### src/rtl/pipe_ctrl_pkg.sv
// Shared Y86-64 encodings and controller state type for the pipeline hazard controller.
package pipe_ctrl_pkg;

   localparam logic [3:0] IHALT   = 4'h0;
   localparam logic [3:0] INOP    = 4'h1;
   localparam logic [3:0] IMRMOVQ = 4'h5;
   localparam logic [3:0] IOPQ    = 4'h6;
   localparam logic [3:0] IJXX    = 4'h7;
   localparam logic [3:0] IRET    = 4'h9;
   localparam logic [3:0] IPOPQ   = 4'hB;

   localparam logic [3:0] RNONE   = 4'hF;

   localparam logic [2:0] SAOK    = 3'd1;
   localparam logic [2:0] SHLT    = 3'd2;
   localparam logic [2:0] SADR    = 3'd3;
   localparam logic [2:0] SINS    = 3'd4;

   typedef enum logic [1:0] {
      ST_RUN       = 2'd0,
      ST_RET_DRAIN = 2'd1,
      ST_HALTED    = 2'd2
   } ctrl_state_e;

   // Any status that must stop the machine once it reaches that stage.
   function automatic logic is_exc(input logic [2:0] stat);
      return (stat == SADR) || (stat == SINS) || (stat == SHLT);
   endfunction

endpackage

### src/rtl/pipe_ctrl_if.sv
// Pipeline <-> hazard controller bundle: stage status in, register controls and counters out.
interface pipe_ctrl_if #(
   parameter int CNT_W = 32
);
   logic [3:0]       D_icode;
   logic [3:0]       E_icode;
   logic [3:0]       E_dstM;
   logic [3:0]       d_srcA;
   logic [3:0]       d_srcB;
   logic             e_Cnd;
   logic [2:0]       m_stat;
   logic [2:0]       W_stat;
   logic [3:0]       W_icode;

   logic             F_stall;
   logic             D_stall;
   logic             D_bubble;
   logic             E_bubble;
   logic             M_bubble;
   logic             W_stall;
   logic             set_cc_en;
   logic             halted;
   logic [CNT_W-1:0] cyc_cnt;
   logic [CNT_W-1:0] ret_instr_cnt;
   logic [CNT_W-1:0] lu_cnt;
   logic [CNT_W-1:0] mp_cnt;
   logic [CNT_W-1:0] ret_cnt;

   modport master (
      output D_icode, E_icode, E_dstM, d_srcA, d_srcB, e_Cnd, m_stat, W_stat, W_icode,
      input  F_stall, D_stall, D_bubble, E_bubble, M_bubble, W_stall, set_cc_en, halted,
      input  cyc_cnt, ret_instr_cnt, lu_cnt, mp_cnt, ret_cnt
   );

   modport slave (
      input  D_icode, E_icode, E_dstM, d_srcA, d_srcB, e_Cnd, m_stat, W_stat, W_icode,
      output F_stall, D_stall, D_bubble, E_bubble, M_bubble, W_stall, set_cc_en, halted,
      output cyc_cnt, ret_instr_cnt, lu_cnt, mp_cnt, ret_cnt
   );

endinterface

### src/rtl/pipe_ctrl_sat_counter.sv
// Event counter that increments by one and sticks at all-ones.
module pipe_ctrl_sat_counter #(
   parameter int W = 32
) (
   input  logic         clk,
   input  logic         rst_n,
   input  logic         inc_i,
   output logic [W-1:0] cnt_o
);

   logic [W-1:0] cnt_q;
   logic [W-1:0] cnt_d;

   always_comb begin
      cnt_d = cnt_q;
      if (inc_i && (cnt_q != '1)) begin
         cnt_d = cnt_q + 1'b1;
      end
   end

   always_ff @(posedge clk or negedge rst_n) begin
      if (!rst_n) begin
         cnt_q <= '0;
      end else begin
         cnt_q <= cnt_d;
      end
   end

   assign cnt_o = cnt_q;

endmodule

### src/rtl/pipe_ctrl.sv
// Y86-64 hazard/sequencing controller: stall/bubble generation, ret drain and halt FSM, perf counters.
module pipe_ctrl
   import pipe_ctrl_pkg::*;
#(
   parameter int CNT_W     = 32,
   parameter int RET_STALL = 3
) (
   input logic        clk,
   input logic        rst_n,
   pipe_ctrl_if.slave bus
);

   localparam int DRAIN_W = (RET_STALL > 2) ? $clog2(RET_STALL) : 1;
   localparam logic [DRAIN_W-1:0] DRAIN_INIT = DRAIN_W'(RET_STALL - 1);
   localparam logic [DRAIN_W-1:0] DRAIN_LAST = DRAIN_W'(1);

   ctrl_state_e        state_q, state_d;
   logic [DRAIN_W-1:0] drain_q, drain_d;

   logic lu, mp, mexc, wexc, d_is_ret, e_is_opq;
   logic f_stall, d_stall, d_bubble, e_bubble, m_bubble, w_stall, cc_en, halt;
   logic ret_entry;

   assign lu = ((bus.E_icode == IMRMOVQ) || (bus.E_icode == IPOPQ)) &&
               (bus.E_dstM != RNONE) &&
               ((bus.E_dstM == bus.d_srcA) || (bus.E_dstM == bus.d_srcB));
   assign mp       = (bus.E_icode == IJXX) && !bus.e_Cnd;
   assign mexc     = is_exc(bus.m_stat);
   assign wexc     = is_exc(bus.W_stat);
   assign d_is_ret = (bus.D_icode == IRET);
   assign e_is_opq = (bus.E_icode == IOPQ);

   always_comb begin
      state_d   = state_q;
      drain_d   = drain_q;
      ret_entry = 1'b0;
      f_stall   = 1'b0;
      d_stall   = 1'b0;
      d_bubble  = 1'b0;
      e_bubble  = 1'b0;
      m_bubble  = 1'b0;
      w_stall   = 1'b0;
      cc_en     = 1'b0;
      halt      = 1'b0;

      unique case (state_q)
         ST_RUN: begin
            // A mispredict squashes D, so it beats a load-use hold of D.
            f_stall  = lu || d_is_ret;
            d_stall  = lu && !mp;
            d_bubble = mp || (!lu && d_is_ret);
            e_bubble = mp || lu;
            m_bubble = mexc || wexc;
            w_stall  = wexc;
            cc_en    = e_is_opq && !mexc && !wexc;
            if (wexc) begin
               state_d = ST_HALTED;
            end else if (d_is_ret && !lu && !mp) begin
               state_d   = ST_RET_DRAIN;
               drain_d   = DRAIN_INIT;
               ret_entry = 1'b1;
            end
         end

         ST_RET_DRAIN: begin
            f_stall  = 1'b1;
            d_bubble = 1'b1;
            m_bubble = mexc || wexc;
            w_stall  = wexc;
            cc_en    = e_is_opq && !mexc && !wexc;
            drain_d  = drain_q - 1'b1;
            if (wexc) begin
               state_d = ST_HALTED;
               drain_d = '0;
            end else if (drain_q == DRAIN_LAST) begin
               state_d = ST_RUN;
            end
         end

         ST_HALTED: begin
            f_stall  = 1'b1;
            d_stall  = 1'b1;
            w_stall  = 1'b1;
            e_bubble = 1'b1;
            m_bubble = 1'b1;
            halt     = 1'b1;
         end

         default: begin
            state_d = ST_RUN;
            drain_d = '0;
         end
      endcase

      // Outputs are combinational, so the reset pattern must be forced here too.
      if (!rst_n) begin
         f_stall  = 1'b1;
         d_stall  = 1'b0;
         d_bubble = 1'b1;
         e_bubble = 1'b1;
         m_bubble = 1'b1;
         w_stall  = 1'b0;
         cc_en    = 1'b0;
         halt     = 1'b0;
      end
   end

   always_ff @(posedge clk or negedge rst_n) begin
      if (!rst_n) begin
         state_q <= ST_RUN;
         drain_q <= '0;
      end else begin
         state_q <= state_d;
         drain_q <= drain_d;
      end
   end

   assign bus.F_stall   = f_stall;
   assign bus.D_stall   = d_stall;
   assign bus.D_bubble  = d_bubble;
   assign bus.E_bubble  = e_bubble;
   assign bus.M_bubble  = m_bubble;
   assign bus.W_stall   = w_stall;
   assign bus.set_cc_en = cc_en;
   assign bus.halted    = halt;

   logic cyc_inc, ri_inc, lu_inc, mp_inc;

   assign cyc_inc = (state_q != ST_HALTED);
   assign ri_inc  = (bus.W_stat == SAOK) && (bus.W_icode != INOP) && !w_stall;
   assign lu_inc  = (state_q == ST_RUN) && lu;
   assign mp_inc  = (state_q == ST_RUN) && mp;

   pipe_ctrl_sat_counter #(.W(CNT_W)) u_cyc_cnt (
      .clk(clk), .rst_n(rst_n), .inc_i(cyc_inc), .cnt_o(bus.cyc_cnt)
   );

   pipe_ctrl_sat_counter #(.W(CNT_W)) u_ret_instr_cnt (
      .clk(clk), .rst_n(rst_n), .inc_i(ri_inc), .cnt_o(bus.ret_instr_cnt)
   );

   pipe_ctrl_sat_counter #(.W(CNT_W)) u_lu_cnt (
      .clk(clk), .rst_n(rst_n), .inc_i(lu_inc), .cnt_o(bus.lu_cnt)
   );

   pipe_ctrl_sat_counter #(.W(CNT_W)) u_mp_cnt (
      .clk(clk), .rst_n(rst_n), .inc_i(mp_inc), .cnt_o(bus.mp_cnt)
   );

   pipe_ctrl_sat_counter #(.W(CNT_W)) u_ret_cnt (
      .clk(clk), .rst_n(rst_n), .inc_i(ret_entry), .cnt_o(bus.ret_cnt)
   );

endmodule

### src/flat_wrapper.sv
// flat-port wrapper written by rule: the top's interface ports become plain ports
module pipe_ctrl_flat import pipe_ctrl_pkg::*;
#(
   parameter int CNT_W     = 32,
   parameter int RET_STALL = 3
)
  (clk, rst_n, bus_D_icode, bus_E_icode, bus_E_dstM, bus_d_srcA, bus_d_srcB, bus_e_Cnd, bus_m_stat, bus_W_stat, bus_W_icode, bus_F_stall, bus_D_stall, bus_D_bubble, bus_E_bubble, bus_M_bubble, bus_W_stall, bus_set_cc_en, bus_halted, bus_cyc_cnt, bus_ret_instr_cnt, bus_lu_cnt, bus_mp_cnt, bus_ret_cnt);
  pipe_ctrl_if #(.CNT_W(CNT_W)) bus_i ();
  input logic clk;
  input logic rst_n;
  input wire logic [$bits(bus_i.D_icode)-1:0] bus_D_icode;
  input wire logic [$bits(bus_i.E_icode)-1:0] bus_E_icode;
  input wire logic [$bits(bus_i.E_dstM)-1:0] bus_E_dstM;
  input wire logic [$bits(bus_i.d_srcA)-1:0] bus_d_srcA;
  input wire logic [$bits(bus_i.d_srcB)-1:0] bus_d_srcB;
  input wire logic [$bits(bus_i.e_Cnd)-1:0] bus_e_Cnd;
  input wire logic [$bits(bus_i.m_stat)-1:0] bus_m_stat;
  input wire logic [$bits(bus_i.W_stat)-1:0] bus_W_stat;
  input wire logic [$bits(bus_i.W_icode)-1:0] bus_W_icode;
  output wire logic [$bits(bus_i.F_stall)-1:0] bus_F_stall;
  output wire logic [$bits(bus_i.D_stall)-1:0] bus_D_stall;
  output wire logic [$bits(bus_i.D_bubble)-1:0] bus_D_bubble;
  output wire logic [$bits(bus_i.E_bubble)-1:0] bus_E_bubble;
  output wire logic [$bits(bus_i.M_bubble)-1:0] bus_M_bubble;
  output wire logic [$bits(bus_i.W_stall)-1:0] bus_W_stall;
  output wire logic [$bits(bus_i.set_cc_en)-1:0] bus_set_cc_en;
  output wire logic [$bits(bus_i.halted)-1:0] bus_halted;
  output wire logic [$bits(bus_i.cyc_cnt)-1:0] bus_cyc_cnt;
  output wire logic [$bits(bus_i.ret_instr_cnt)-1:0] bus_ret_instr_cnt;
  output wire logic [$bits(bus_i.lu_cnt)-1:0] bus_lu_cnt;
  output wire logic [$bits(bus_i.mp_cnt)-1:0] bus_mp_cnt;
  output wire logic [$bits(bus_i.ret_cnt)-1:0] bus_ret_cnt;
  assign bus_i.D_icode = bus_D_icode;
  assign bus_i.E_icode = bus_E_icode;
  assign bus_i.E_dstM = bus_E_dstM;
  assign bus_i.d_srcA = bus_d_srcA;
  assign bus_i.d_srcB = bus_d_srcB;
  assign bus_i.e_Cnd = bus_e_Cnd;
  assign bus_i.m_stat = bus_m_stat;
  assign bus_i.W_stat = bus_W_stat;
  assign bus_i.W_icode = bus_W_icode;
  assign bus_F_stall = bus_i.F_stall;
  assign bus_D_stall = bus_i.D_stall;
  assign bus_D_bubble = bus_i.D_bubble;
  assign bus_E_bubble = bus_i.E_bubble;
  assign bus_M_bubble = bus_i.M_bubble;
  assign bus_W_stall = bus_i.W_stall;
  assign bus_set_cc_en = bus_i.set_cc_en;
  assign bus_halted = bus_i.halted;
  assign bus_cyc_cnt = bus_i.cyc_cnt;
  assign bus_ret_instr_cnt = bus_i.ret_instr_cnt;
  assign bus_lu_cnt = bus_i.lu_cnt;
  assign bus_mp_cnt = bus_i.mp_cnt;
  assign bus_ret_cnt = bus_i.ret_cnt;
  pipe_ctrl #(.CNT_W(CNT_W), .RET_STALL(RET_STALL)) u_core (.clk(clk), .rst_n(rst_n), .bus(bus_i));
endmodule
### config.mk
export PLATFORM = ihp-sg13g2
export DESIGN_NAME = pipe_ctrl_flat
export DESIGN_NICKNAME = d
export VERILOG_FILES = /design/src/rtl/pipe_ctrl_pkg.sv /design/src/rtl/pipe_ctrl_if.sv /design/src/rtl/pipe_ctrl_sat_counter.sv /design/src/rtl/pipe_ctrl.sv /design/src/flat_wrapper.sv
export SDC_FILE = /design/constraint.sdc
export NUM_CORES = 1
export LEC_CHECK = 0
export BUFFER_PORTS_ARGS = -buffer_cell sg13g2_buf_2
export CAP_MARGIN = 10
export CORE_ASPECT_RATIO = 2
export CORE_UTILIZATION = 39
export CTS_CLUSTER_DIAMETER = 100
export DETAILED_ROUTE_END_ITERATION = 10
export GPL_TIMING_DRIVEN = 0
export PLACE_DENSITY = 0.65
export SYNTH_ARGS = -nofsm -noshare
export SYNTH_HDL_FRONTEND = slang
export SYNTH_SLANG_ARGS = --single-unit
### constraint.sdc
create_clock -name clk -period 2.1 [get_ports clk]
set_input_delay 0.525 -clock clk [delete_from_list [all_inputs] [get_ports clk]]
set_output_delay 0.525 -clock clk [all_outputs]
set_load 0.02 [all_outputs]
==> out/summary.log, run 1 <==
qor: die.core_area 37400 um2
qor: clock_tree.cts_buffers 49
qor: outcome.violated_checks max-fanout violations, negative setup slack
qor: hold_path.worst_hold_endpoint u_core.u_cyc_cnt.cnt_o[28]
qor: hold_path.timing.hold.worst.class reg -> reg
qor: logic_synthesis.avgSynthCellArea 18.0 um2
qor: cells_and_area.count_of_fill_cells_added_during_filler_insertion 2156
qor: routing.route.final.wire_length 32500 um
qor: cells_and_area.final_cell_area 18600 um2
qor: run.max-cap-violations 0
qor: die.fp.dieArea 53600 um2
qor: sta.tns -490 ps
qor: worst_setup_path.r2r.worst_path.cells 15
qor: place.gp_routability_congestion 0.563
qor: worst_setup_path.setup.worst_path.class in -> out
qor: routing.drt.antenna.violating_nets 0
qor: global_routing.grt_first_pass_wirelength 49500 um
qor: cells_and_area.area_added_between_synthesis_and_finish 25.8%
qor: die.die_h 310 um
qor: die.num_rows 72
qor: clock_tree.clkSinkCount 164
qor: sta.top_achievable_clock_speed 446 MHz
qor: clock_tree.root_buffer buf_8
qor: place.detailed_place_hpwl 25500 um
qor: die.top_level_ports 201
qor: logic_synthesis.syn_nets 853
qor: sta.fanout_violations 1
qor: sta.max_slew_margin 83.7%
qor: routing.detail_route.iter0.violations 351
qor: pwr.pwr_density_cell 429 nW/um2
qor: sta.timing.hold.ws 282 ps
qor: cells_and_area.postLayoutCoreUtil 49.8%
qor: clock_tree.worst_skew_pair.late_latency 380 ps
qor: worst_setup_path.timing.rr.end u_core.u_ret_instr_cnt.cnt_o[21]
qor: sta.setup_repair_after_global_routing_missed_its_margin yes
qor: global_routing.grt_antenna_before_repair 0
qor: die.fp.dieW 173 um
qor: worst_setup_path.worstReg2RegStart u_core.state_q[1]
qor: sta.final_critical_path_setup_slack -145 ps
qor: logic_synthesis.synth_cell_type_count 33
qor: pwr.leakagePower 1290 nW
qor: logic_synthesis.cell_area_after_synthesis 14800 um2
qor: sta.max_slew.worst_pin.slew 408 ps
qor: die.starting_density_of_the_core 39.6%
qor: cells_and_area.antenna_cells 0
qor: global_routing.number_of_global_route_vias_before_repair 6913
qor: routing.drc 0
qor: cells_and_area.finish.net_count 1146
qor: clock_tree.htree_levels 5
qor: cells_and_area.proportion_of_layout_cells_with_a_drive_suffix_above_1 25.0%
qor: sta.post-route-min-period 2240 ps
qor: global_routing.groute.usage.overall 8.19%
qor: worst_setup_path.crit_path_start bus_E_dstM[3]
qor: logic_synthesis.synthCells 820
qor: global_routing.grt_start_max_net_pins 17
qor: outcome.run_status finished with violations
qor: logic_synthesis.yosysTopAreaCellShare 54.3%
qor: clock_tree.cts_tree built
qor: pwr.worst_ir_drop_vdd 0.00497 V
qor: worst_setup_path.required_time_of_the_worst_setup_path 1570 ps
qor: sta.report.final.slew_viol_count 0
qor: place.post_dp_cell_area 16900 um2
qor: hold_path.hold_path.startpoint u_core.u_cyc_cnt.cnt_o[28]
qor: place.io_buffers 200
qor: die.taps 0
qor: routing.drt_pre_antenna_iters 4
qor: worst_setup_path.critPathCaptureType output pin
qor: sta.hold_violations 0
qor: worst_setup_path.ff2ff_setup_slack 250 ps
qor: sta.worst_clock_skew 10.6 ps
qor: sta.final.period_utilization 107%
qor: global_routing.grt-ovfl-total 0
qor: logic_synthesis.ys_ff_latch 164
qor: logic_synthesis.ys.warnings.count 1
qor: routing.drt-wirelength-per-cell 29.1 um
qor: clock_tree.cts_buffer_depth 3
qor: worst_setup_path.timing.critical_path.from_type primary input
qor: sta.setup_viol 4
qor: place.setup_slack_placement -758 ps
qor: clock_tree.postCtsHoldBufs 0
qor: clock_tree.worst_setup_hold_path_clk_slew 30 ps
qor: routing.via_per_instance_ratio 5.97
qor: logic_synthesis.synth_largest_area_cell dfrbpq_1
qor: hold_path.timing.hold.worst_path_depth 1
qor: worst_setup_path.worst_ep_arrival_time 1720 ps
qor: logic_synthesis.synth_sequential_area_ratio 54.3%
qor: worst_setup_path.cp_max_fo 6
qor: logic_synthesis.ys_top_cells_by_area dfrbpq_1 54%, xnor2_1 9.4%, xor2_1 4.2%
qor: routing.vias_after_detailed_routing 6651
==> cell type report <==
| cell class | count | area, um2 | area share, % |
|---|---|---|---|
| sequential | 164 | 8030 | 43.2 |
| multi-input combinational | 563 | 6190 | 33.3 |
| timing repair buffer | 244 | 2250 | 12.1 |
| clock buffer | 49 | 1500 | 8.08 |
| buffer | 42 | 337 | 1.81 |
| inverter | 49 | 269 | 1.44 |
| clock inverter | 4 | 21.8 | 0.117 |
==> metrics by stage <==
stage / instances / total power [mW]
2_1_floorplan: 820 / 4.51
4_1_cts: 1118 / 8.03
3_5_place_dp: 1058 / 4.70
6_report: 1115 / 7.99
3_3_place_gp: 1020 / 4.70
5_1_grt: 1115 / 8.22
==> repair_timing <==
item / in CTS / in global routing
gates resized for setup: 25 / 7
endpoints found under the setup margin: 28 / 16
setup buffers: 8 / 0
pin swaps: 7 / 5
==> worst max-delay path: stages <==
cell	delay, ps
buf_16	60
xnor2_1	120
nand4_1	250
a221oi_1	210
buf_2	130
buf_8	80
nor2_2	30
o21ai_1	170
buf_2	150
==> synth_stat cells <==
| library cell | instances |
|---|---|
| dfrbpq_1 | 164 |
| xnor2_1 | 96 |
| nor2_1 | 62 |
| nand3_1 | 55 |
| nand4_1 | 50 |
| inv_1 | 49 |
| nand2_1 | 49 |
| xor2_1 | 43 |
| buf_1 | 40 |
| nor3_1 | 39 |
| a21oi_1 | 22 |
| nor4_1 | 22 |
| and4_1 | 19 |
| and2_1 | 16 |
| and3_1 | 16 |
| o21ai_1 | 15 |
| nor2b_1 | 10 |
| nand2b_1 | 8 |
| nand3b_1 | 8 |
| or3_1 | 6 |
| a21o_1 | 5 |
| mux2_1 | 5 |
| nor4_2 | 5 |
| or2_1 | 4 |
| buf_2 | 3 |
| a22oi_1 | 2 |
| a221oi_1 | 1 |
| buf_4 | 1 |
| nand2b_2 | 1 |
| nor2_2 | 1 |
| nor3_2 | 1 |
| or2_2 | 1 |
| or4_1 | 1 |
==> report_power, final <==
group	switching [mW]	internal (mW)
clock	1.05	2.27
combinational	0.186	0.128
sequential	0.0744	4.28
total	1.31	6.68
==> worst max path at each step <==
| stage | to | slack [ps] | cells past startpoint |
|---|---|---|---|
| 2_1_floorplan | bus_D_bubble | 110 | 8 |
| 3_3_place_gp | bus_W_stall | -1740 | 7 |
| 3_5_place_dp | u_core.u_ret_instr_cnt.cnt_o[24] | -760 | 16 |
| 4_1_cts | bus_F_stall | -270 | 10 |
| 5_1_grt | bus_F_stall | -290 | 9 |
| 6_report | bus_F_stall | -140 | 9 |
==> placed cells by master, fill, tap and decap left out, types with 3 or more instances in the layout <==
master and instances:
nor4_2 5, mux2_1 5, nor2_1 60, buf_2 207
nand4_1 50, xnor2_1 96, a21o_1 5, nor2_2 3
and2_1 16, buf_8 38, nand3b_1 8, nor2b_1 10
buf_1 71, o21ai_1 15, buf_16 17, nand2_1 49
dfrbpq_1 164, a21oi_1 22, and4_1 19, nor3_1 36
nor3_2 4, nand2b_1 8, inv_1 52, nor4_1 22
or3_1 6, nand3_1 55, or2_1 4, xor2_1 43
and3_1 16
==> per-layer routing <==
metal,vias up,routed length (um),GRT usage [%]
Metal4,0,374,0.0484
Metal3,77,13300,11.7
Metal5,-,0,0
Metal1,3524,-,-
Metal2,3050,18800,21.9
==> kinds of logic after synthesis <==
family	Yosys count	share of synthesized area [%]
and+or+nand+nor	374	24.5
DFF	164	54.3
xor gates and xnor gates	139	13.6
buffers and inverters	93	4.05
AOI/OAI and AO/OA	45	2.94
muxes	5	0.613
==> sequential cells by signal, indices dropped and copies added (netlist names) <==
name / flops
u_core.u_ret_instr_cnt.cnt_o: 32
u_core.u_lu_cnt.cnt_o: 32
u_core.drain_q: 2
u_core.u_ret_cnt.cnt_o: 32
u_core.u_mp_cnt.cnt_o: 32
u_core.state_q: 2
u_core.u_cyc_cnt.cnt_o: 32
Power figures use the tool's default switching activity.
==> run 2: changes to the inputs <==
PLACE_DENSITY = 0.68   (was 0.65)
SYNTH_HIERARCHICAL = 1   (was unset)
clock period = 1.8 ns   (was 2.1 ns; I/O delays follow)
==> out/summary.log, run 2 <==
qor: cells_and_area.area_added_between_synthesis_and_finish 29.2% [was 25.8%]
qor: global_routing.grt_first_pass_wirelength 51300 um [was 49500 um]
qor: sta.fanout_violations 1 [unchanged]
qor: clock_tree.cts_tree built [unchanged]
qor: pwr.total_switching_power 1.41 mW [was 1.31 mW]
qor: logic_synthesis.avgSynthCellArea 18.0 um2 [about the same]
qor: die.die_h 311 um [was 310 um]
qor: pwr.pwr-share-comb 3.1% [was 3.9%]
qor: cells_and_area.layout_common_cells 196 x buf_2, 163 x dfrbpq_1, 82 x nand2_1, 68 x nand3_1, 62 x nor2_1 [was 207 x buf_2, 164 x dfrbpq_1, 96 x xnor2_1, 71 x buf_1, 60 x nor2_1]
qor: clock_tree.cts_buffer_depth 3 [unchanged]
qor: global_routing.grt-ovfl-total 0 [unchanged]
qor: routing.wl_metal4 668 um [was 374 um]
qor: worst_setup_path.worstReg2RegStart u_core/state_q[0] [was u_core.state_q[1]]
qor: global_routing.grt_start_max_net_pins 17 [unchanged]
qor: pwr.clock_power_share 42.1% [was 41.5%]
qor: cells_and_area.count_of_fill_cells_added_during_filler_insertion 2126 [was 2156]
qor: worst_setup_path.timing.rr.end u_core/u_cyc_cnt/cnt_o[20] [was u_core.u_ret_instr_cnt.cnt_o[21]]
qor: worst_setup_path.worst-path-buf-inv 3 [was 4]
qor: pwr.pwr_density_cell 473 nW/um2 [was 429 nW/um2]
qor: die.starting_density_of_the_core 39.8% [was 39.6%]
qor: die.taps 0 [unchanged]
qor: cells_and_area.proportion_of_layout_cells_with_a_drive_suffix_above_1 28.5% [was 25.0%]
qor: place.place.detailed.instances 1058 [unchanged]
qor: cells_and_area.fin_cells 1151 [was 1115]
qor: logic_synthesis.ys_ff_latch 164 [unchanged]
qor: outcome.violated_checks max-fanout violations, negative setup slack [unchanged]
qor: die.top_level_ports 201 [unchanged]
qor: logic_synthesis.cell_area_after_synthesis 14900 um2 [was 14800 um2]
qor: worst_setup_path.critPathCaptureType output pin [unchanged]
qor: worst_setup_path.cp_max_fo 8 [was 6]
qor: cells_and_area.commonest_non_fill_non_tap_cell_in_the_layout buf_2 [unchanged]
qor: place.detailed_place_hpwl 25200 um [was 25500 um]
qor: cells_and_area.finish.net_count 1182 [was 1146]
qor: pwr.intPower 7.71 mW [was 6.68 mW]
qor: worst_setup_path.crit_path_start bus_d_srcB[0] [was bus_E_dstM[3]]
qor: routing.route.final.wire_length 33200 um [was 32500 um]
qor: logic_synthesis.synth.most_common_cell dfrbpq_1 [unchanged]
qor: worst_setup_path.critical-path-max-stage-delay 220 ps [was 250 ps]
qor: worst_setup_path.r2r.worst_path.cells 9 [was 15]
qor: logic_synthesis.yosysTopAreaCellShare 53.9% [was 54.3%]
qor: sta.max_slew_margin 81.8% [was 83.7%]
qor: logic_synthesis.synthCells 827 [was 820]
qor: logic_synthesis.ys_top_cells_by_area dfrbpq_1 54%, xnor2_1 5.7%, mux2_1 4.4% [was dfrbpq_1 54%, xnor2_1 9.4%, xor2_1 4.2%]
qor: pwr.power.share.switching 15.5% [was 16.4%]
qor: clock_tree.cts_buffers 49 [unchanged]
qor: hold_path.timing.hold.worst.class reg -> reg [unchanged]
qor: die.core_area 37500 um2 [was 37400 um2]
qor: worst_setup_path.path_depth 8 [was 9]
qor: die.num_rows 72 [unchanged]
qor: clock_tree.clkSinkCount 164 [unchanged]
qor: routing.drt_pre_antenna_iters 4 [unchanged]
qor: global_routing.groute.usage.overall 8.33% [was 8.19%]
qor: logic_synthesis.synth_cell_type_count 29 [was 33]
qor: worst_setup_path.crit_family compound AO/OA/AOI/OAI gates [was buffers and inverters]
qor: worst_setup_path.critical_path.endpoint bus_D_bubble [was bus_F_stall]
qor: worst_setup_path.ff2ff_setup_slack 130 ps [was 250 ps]
qor: run.max-cap-violations 0 [unchanged]
qor: sta.worst_clock_skew 7.01 ps [was 10.6 ps]
qor: clock_tree.root_buffer buf_8 [unchanged]
qor: cells_and_area.antenna_cells 0 [unchanged]
qor: sta.hold_violations 0 [unchanged]
qor: logic_synthesis.cell_types_with_the_highest_counts_after_synthesis 164 x dfrbpq_1, 87 x nand2_1, 68 x nand3_1 [was 164 x dfrbpq_1, 96 x xnor2_1, 62 x nor2_1]
qor: routing.detail_route.iter0.violations 402 [was 351]
qor: routing.via_per_instance_ratio 6.21 [was 5.97]
qor: pwr.leakagePower 1260 nW [was 1290 nW]
qor: die.fp.dieW 173 um [about the same]
qor: place.io_buffers 200 [unchanged]
qor: clock_tree.htree_levels 5 [unchanged]
qor: worst_setup_path.timing.critical_path.from_type primary input [unchanged]
qor: worst_setup_path.required_time_of_the_worst_setup_path 1350 ps [was 1570 ps]
qor: logic_synthesis.synth_largest_area_cell dfrbpq_1 [unchanged]
qor: pwr.worst_ir_drop_vdd 0.00496 V [was 0.00497 V]
qor: sta.final_critical_path_setup_slack -128 ps [was -145 ps]
qor: sta.setup_repair_after_global_routing_missed_its_margin yes [unchanged]
qor: clock_tree.worst_setup_hold_path_clk_slew 30 ps [about the same]
qor: global_routing.number_of_global_route_vias_before_repair 7095 [was 6913]
qor: routing.drt.antenna.violating_nets 0 [unchanged]
qor: routing.wl_metal2 18900 um [was 18800 um]
qor: logic_synthesis.main_flop_type_after_synthesis dfrbpq_1 [unchanged]
qor: worst_setup_path.worst_ep_arrival_time 1480 ps [was 1720 ps]
qor: worst_setup_path.crit_chain buf_16, xnor2_1, nand4_1, a221oi_1, buf_2, o21ai_1, a21o_2, buf_8 [was buf_16, xnor2_1, nand4_1, a221oi_1, buf_2, buf_8, nor2_2, o21ai_1, buf_2]
qor: place.gp_routability_congestion 0.543 [was 0.563]
qor: die.fp.dieArea 54000 um2 [was 53600 um2]
qor: sta.final.period_utilization 107%
qor: place.setup_slack_placement -1070 ps [was -758 ps]
qor: routing.drt-wirelength-per-cell 28.9 um [was 29.1 um]
qor: clock_tree.worst_skew_pair.late_latency 380 ps [about the same]
qor: worst_setup_path.setup.worst_path.class in -> out [unchanged]
qor: global_routing.grt_antenna_before_repair 0 [unchanged]
qor: routing.drc 0 [unchanged]
qor: routing.vias_after_detailed_routing 7144 [was 6651]
qor: worst_setup_path.crit_path_top_delay_cell a221oi_1 [was nand4_1]
qor: sta.post-route-min-period 1930 ps
qor: sta.top_achievable_clock_speed 519 MHz
qor: logic_synthesis.syn_nets 860 [was 853]
qor: logic_synthesis.ys.warnings.count 9 [was 1]
qor: logic_synthesis.synth_sequential_area_ratio 53.9% [was 54.3%]
qor: clock_tree.postCtsHoldBufs 0 [unchanged]
qor: pwr.share_seq_of_total_power 54.9% [was 54.6%]
qor: sta.max_slew.worst_pin.slew 458 ps [was 408 ps]
qor: sta.setup_viol 17 [was 4]
qor: sta.report.final.slew_viol_count 0 [unchanged]
qor: routing.metal3_length 13700 um [was 13300 um]
qor: outcome.run_status finished with violations [unchanged]
-- run 2: cell count changes after synthesis, moves of 8 or more --
| cell | change |
|---|---|
| nor3_1 | -13 |
| nor3_2 | +9 |
| or3_2 | +10 |
| nand3_1 | +13 |
| nand2_1 | +38 |
| buf_1 | -40 |
| and3_1 | -10 |
| xnor2_1 | -37 |
| a21oi_1 | +18 |
| o21ai_1 | +8 |
| xor2_1 | -18 |
| mux2_1 | +31 |
-- run 2: area by class of cell --
cell class | count | area, um2 | area share [%]
Clock inverter | 4 | 21.8 | 0.113
Inverter | 46 | 254 | 1.32
Clock buffer | 49 | 1500 | 7.81
Buffer | 8 | 111 | 0.574
Timing Repair Buffer | 271 | 2650 | 13.7
Multi-Input combinational cell | 609 | 6690 | 34.7
Sequential cell | 164 | 8040 | 41.7
-- run 2: worst min-delay path, cell delays in order (launching register included) --
cell      delay, ps
dfrbpq_1        180
a21oi_1          50
nor2_1           30
-- run 2: metal layers --
layer / track usage (%) / vias up / share of wire [%]
Metal5: 0 / - / 0
Metal4: 0 / 0 / 2.0
Metal3: 11.7 / 123 / 41
Metal2: 22.9 / 3309 / 57
Metal1: - / 3712 / -
-- run 2: through the flow --
step                total power [mW]  cell area, um2  utilization [%]  hold WS, ps  TNS (ps)
global placement                5.30           16800             44.9          286   -246350
finish                          9.12           19300             51.4          294     -1070
global route                    9.40           19300             51.4          309     -3000
detailed placement              5.30           17100             45.5          288    -50880
CTS                             9.19           19000             50.5          295      -257
floorplan                       5.13           15000                -          289     -2470
-- run 2: kinds of logic after synthesis --
group	after synthesis	share of synthesized area, %
DFF	164	53.9
buffers and inverters	54	2.42
AOI/OAI and AO/OA	70	4.38
and+or+nand+nor	419	26.7
xor gates and xnor gates	84	8.18
muxes	36	4.38
-- run 2: worst min path at each step --
stage          cells after the start                  startpoint                    endpoint  slack [ps]
3_5_place_dp                       2  u_core/u_cyc_cnt/cnt_o[22]  u_core/u_cyc_cnt/cnt_o[22]         290
2_1_floorplan                      1           u_core/drain_q[0]           u_core/drain_q[0]         290
5_1_grt                            1   u_core/u_mp_cnt/cnt_o[26]   u_core/u_mp_cnt/cnt_o[26]         310
3_3_place_gp                       2   u_core/u_mp_cnt/cnt_o[22]   u_core/u_mp_cnt/cnt_o[22]         290
4_1_cts                            2  u_core/u_cyc_cnt/cnt_o[22]  u_core/u_cyc_cnt/cnt_o[22]         300
6_report                           2   u_core/u_lu_cnt/cnt_o[22]   u_core/u_lu_cnt/cnt_o[22]         290
-- run 2: timing repair --
action,in CTS,in global routing
setup buffers,15,26
endpoints found under the hold margin,0,0
pin swaps,20,20
cloned,0,0
endpoints found under the setup margin,66,54
gates resized for setup,26,20
-- run 2: power by group through the flow --
stage / clock network (mW) / logic, mW / registers, mW
finish: 3.84 / 0.280 / 5.00
global route: 4.08 / 0.305 / 5.01
CTS: 3.91 / 0.280 / 5.00
detailed placement: 0 / 0.258 / 5.04
global placement: 0 / 0.236 / 5.07
floorplan: 0 / 0.0607 / 5.07
==> run 3: changes to the inputs <==
SYNTH_HIERARCHICAL = unset   (was 1)
==> out/summary.log, run 3 (synthesis gave the netlist of run 1 again) <==
qor: outcome.run_status finished with violations [unchanged]
qor: routing.wl_metal2 19500 um [was 18900 um]
qor: sta.report.final.slew_viol_count 0 [unchanged]
qor: worst_setup_path.worst_ep_arrival_time 1750 ps [was 1480 ps]
qor: die.taps 0 [unchanged]
qor: die.fp.dieArea 53600 um2 [was 54000 um2]
qor: pwr.worst_ir_drop_vdd 0.00717 V [was 0.00496 V]
qor: sta.max_slew.worst_pin.slew 334 ps [was 458 ps]
qor: clock_tree.worst_setup_hold_path_clk_slew 30 ps [about the same]
qor: worst_setup_path.crit_path_top_delay_cell nand4_1 [was a221oi_1]
qor: clock_tree.postCtsHoldBufs 0 [unchanged]
qor: worst_setup_path.worstReg2RegStart u_core.u_lu_cnt.cnt_o[6] [was u_core/state_q[0]]
qor: worst_setup_path.ff2ff_setup_slack 60 ps [was 130 ps]
qor: global_routing.use_metal2 22.5% [was 22.9%]
qor: routing.drt.antenna.violating_nets 0 [unchanged]
qor: global_routing.grt_antenna_before_repair 0 [unchanged]
qor: sta.tns -2960 ps [was -1070 ps]
qor: routing.wl_metal4 468 um [was 668 um]
qor: outcome.violated_checks max-fanout violations, negative setup slack [unchanged]
qor: cells_and_area.finish.net_count 1167 [was 1182]
qor: pwr.design_power_total 9.33 mW [was 9.12 mW]
qor: routing.metal3_length 13000 um [was 13700 um]
qor: sta.post-route-min-period 2200 ps [was 1930 ps]
qor: worst_setup_path.crit_chain buf_16, buf_1, xnor2_1, nand4_1, a221oi_1, buf_2, buf_8, buf_16, nor2_2, nor3_2, o21ai_1, buf_2 [was buf_16, xnor2_1, nand4_1, a221oi_1, buf_2, o21ai_1, a21o_2, buf_8]
qor: global_routing.global_route.peak_usage_layer Metal2 [unchanged]
qor: pwr.pwr_density_cell 490 nW/um2 [was 473 nW/um2]
qor: global_routing.grt-ovfl-total 0 [unchanged]
qor: die.starting_density_of_the_core 39.6% [was 39.8%]
qor: sta.final.period_utilization 122% [was 107%]
qor: clock_tree.clkSinkCount 164 [unchanged]
qor: place.gp_routability_congestion 0.530 [was 0.543]
qor: worst_setup_path.setup.worst_path.class in -> out [unchanged]
qor: worst_setup_path.cp_max_fo 5 [was 8]
qor: run.max-cap-violations 0 [unchanged]
qor: global_routing.grt_start_max_net_pins 17 [unchanged]
qor: sta.worst_clock_skew 19.7 ps [was 7.01 ps]
qor: worst_setup_path.critical-path-max-stage-delay 250 ps [was 220 ps]
qor: global_routing.groute.usage.overall 8.29% [was 8.33%]
qor: clock_tree.cts_buffers 49 [unchanged]
qor: pwr.leakagePower 1280 nW [was 1260 nW]
qor: cells_and_area.proportion_of_layout_cells_with_a_drive_suffix_above_1 25.4% [was 28.5%]
qor: cells_and_area.area_added_between_synthesis_and_finish 28.6% [was 29.2%]
qor: routing.route.final.wire_length 32900 um [was 33200 um]
qor: hold_path.timing.hold.worst.class reg -> reg [unchanged]
qor: place.place.detailed.instances 1059 [was 1058]
qor: clock_tree.htree_levels 5 [unchanged]
qor: global_routing.grt_first_pass_wirelength 50200 um [was 51300 um]
qor: die.top_level_ports 201 [unchanged]
qor: worst_setup_path.required_time_of_the_worst_setup_path 1350 ps [about the same]
qor: worst_setup_path.critPathCaptureType output pin [unchanged]
qor: global_routing.globalRoutemetal3Util 11.5% [was 11.7%]
qor: clock_tree.worst_skew_pair.late_latency 390 ps [was 380 ps]
qor: routing.drt_pre_antenna_iters 4 [unchanged]
qor: cells_and_area.fin_cells 1136 [was 1151]
qor: cells_and_area.layout_common_cells 200 x buf_2, 163 x dfrbpq_1, 96 x xnor2_1, 87 x buf_1, 60 x nor2_1 [was 196 x buf_2, 163 x dfrbpq_1, 82 x nand2_1, 68 x nand3_1, 62 x nor2_1]
qor: routing.vias_after_detailed_routing 6730 [was 7144]
qor: worst_setup_path.r2r.worst_path.cells 11 [was 9]
qor: cells_and_area.count_of_fill_cells_added_during_filler_insertion 2070 [was 2126]
qor: global_routing.global_routing_metal4_resource_utilization 0.0727% [was 0%]
qor: sta.max_slew_margin 86.7% [was 81.8%]
qor: cells_and_area.antenna_cells 0 [unchanged]
qor: clock_tree.cts_tree built [unchanged]
qor: sta.hold_violations 0 [unchanged]
qor: worst_setup_path.crit_path_start bus_E_dstM[1] [was bus_d_srcB[0]]
qor: die.die_h 310 um [was 311 um]
qor: routing.drt-wirelength-per-cell 29.0 um [was 28.9 um]
qor: global_routing.number_of_global_route_vias_before_repair 6978 [was 7095]
qor: sta.setup_repair_after_global_routing_missed_its_margin yes [unchanged]
qor: cells_and_area.commonest_non_fill_non_tap_cell_in_the_layout buf_2 [unchanged]
qor: die.num_rows 72 [unchanged]
qor: sta.setup_viol 13 [was 17]
qor: routing.detail_route.iter0.violations 385 [was 402]
qor: worst_setup_path.critical_path.endpoint bus_D_bubble [unchanged]
qor: clock_tree.cts_buffer_depth 3 [unchanged]
qor: sta.top_achievable_clock_speed 454 MHz [was 519 MHz]
qor: routing.via_per_instance_ratio 5.92 [was 6.21]
qor: worst_setup_path.timing.rr.end u_core.u_lu_cnt.cnt_o[12] [was u_core/u_cyc_cnt/cnt_o[20]]
qor: worst_setup_path.timing.critical_path.from_type primary input [unchanged]
qor: clock_tree.root_buffer buf_8 [unchanged]
qor: routing.drc 0 [unchanged]
qor: place.detailed_place_hpwl 25400 um [was 25200 um]
qor: die.core_area 37400 um2 [was 37500 um2]
qor: place.io_buffers 200 [unchanged]
qor: die.fp.dieW 173 um [about the same]
qor: sta.fanout_violations 1 [unchanged]
qor: sta.final_critical_path_setup_slack -402 ps [was -128 ps]
[run 3: changes by cell type in the layout (fill, tap and decap cells not counted), moves of 13 or more]
cell     before  now
xnor2_1      59   96
buf_1        55   87
mux2_1       35    4
nand3_1      68   55
a21oi_1      40   22
nand2_1      82   49
nor3_1       17   35
xor2_1       25   43
nor3_2       19    5
[run 3: per-stage QoR]
step	util [%]	area (um2)	hold WS, ps	setup slack [ps]
final	50.9	19000	284	-402
after floorplan	-	14800	278	7.30
after global placement	44.5	16600	275	-1770
after detailed placement	45.2	16900	279	-925
after global routing	50.9	19000	301	-545
after CTS	50.7	18900	287	-441
[run 3: final cells by class]
class / count / area, um2 / share of cell area [%]
sequential: 164 / 8040 / 42.2
inverter: 49 / 269 / 1.41
clock buffer: 49 / 1500 / 7.91
timing repair buffer: 267 / 2670 / 14.0
multi-input combinational: 563 / 6210 / 32.6
clock inverter: 4 / 21.8 / 0.114
buffer: 40 / 323 / 1.70
[run 3: timing repair]
action / CTS / global route
setup endpoints to repair: 52 / 33
pin swaps: 10 / 9
resized for setup: 40 / 13
setup buffers: 26 / 7
hold endpoints to repair: 0 / 0
[run 3: worst max-delay path: cells and delay by family]
| family | cells | cell delay [ps] |
|---|---|---|
| xor+xnor | 1 | 90 |
| compound gates | 2 | 310 |
| simple gates | 3 | 360 |
| buf+inv | 6 | 530 |
[run 3: layer usage]
metal	vias up	part of all wire, %
Metal3	84	39
Metal2	3068	59
Metal4	0	1.4
Metal5	-	0
Metal1	3578	-
[run 3: how the worst min path moves through the flow]
| stage | depth (start not counted) | startpoint | end |
|---|---|---|---|
| finish | 1 | u_core.u_ret_instr_cnt.cnt_o[14] | u_core.u_ret_instr_cnt.cnt_o[14] |
| global route | 2 | rst_n | u_core.u_lu_cnt.cnt_o[3] |
| CTS | 1 | u_core.u_lu_cnt.cnt_o[14] | u_core.u_lu_cnt.cnt_o[14] |
| detailed placement | 1 | u_core.u_ret_cnt.cnt_o[19] | u_core.u_ret_cnt.cnt_o[19] |
| global placement | 1 | u_core.u_cyc_cnt.cnt_o[21] | u_core.u_cyc_cnt.cnt_o[21] |
| floorplan | 2 | u_core.drain_q[0] | u_core.drain_q[0] |
[run 3: report_power, final]
| part | internal [mW] | switching (mW) |
|---|---|---|
| logic | 0.173 | 0.224 |
| registers | 5.00 | 0.0822 |
| clock network | 2.64 | 1.21 |
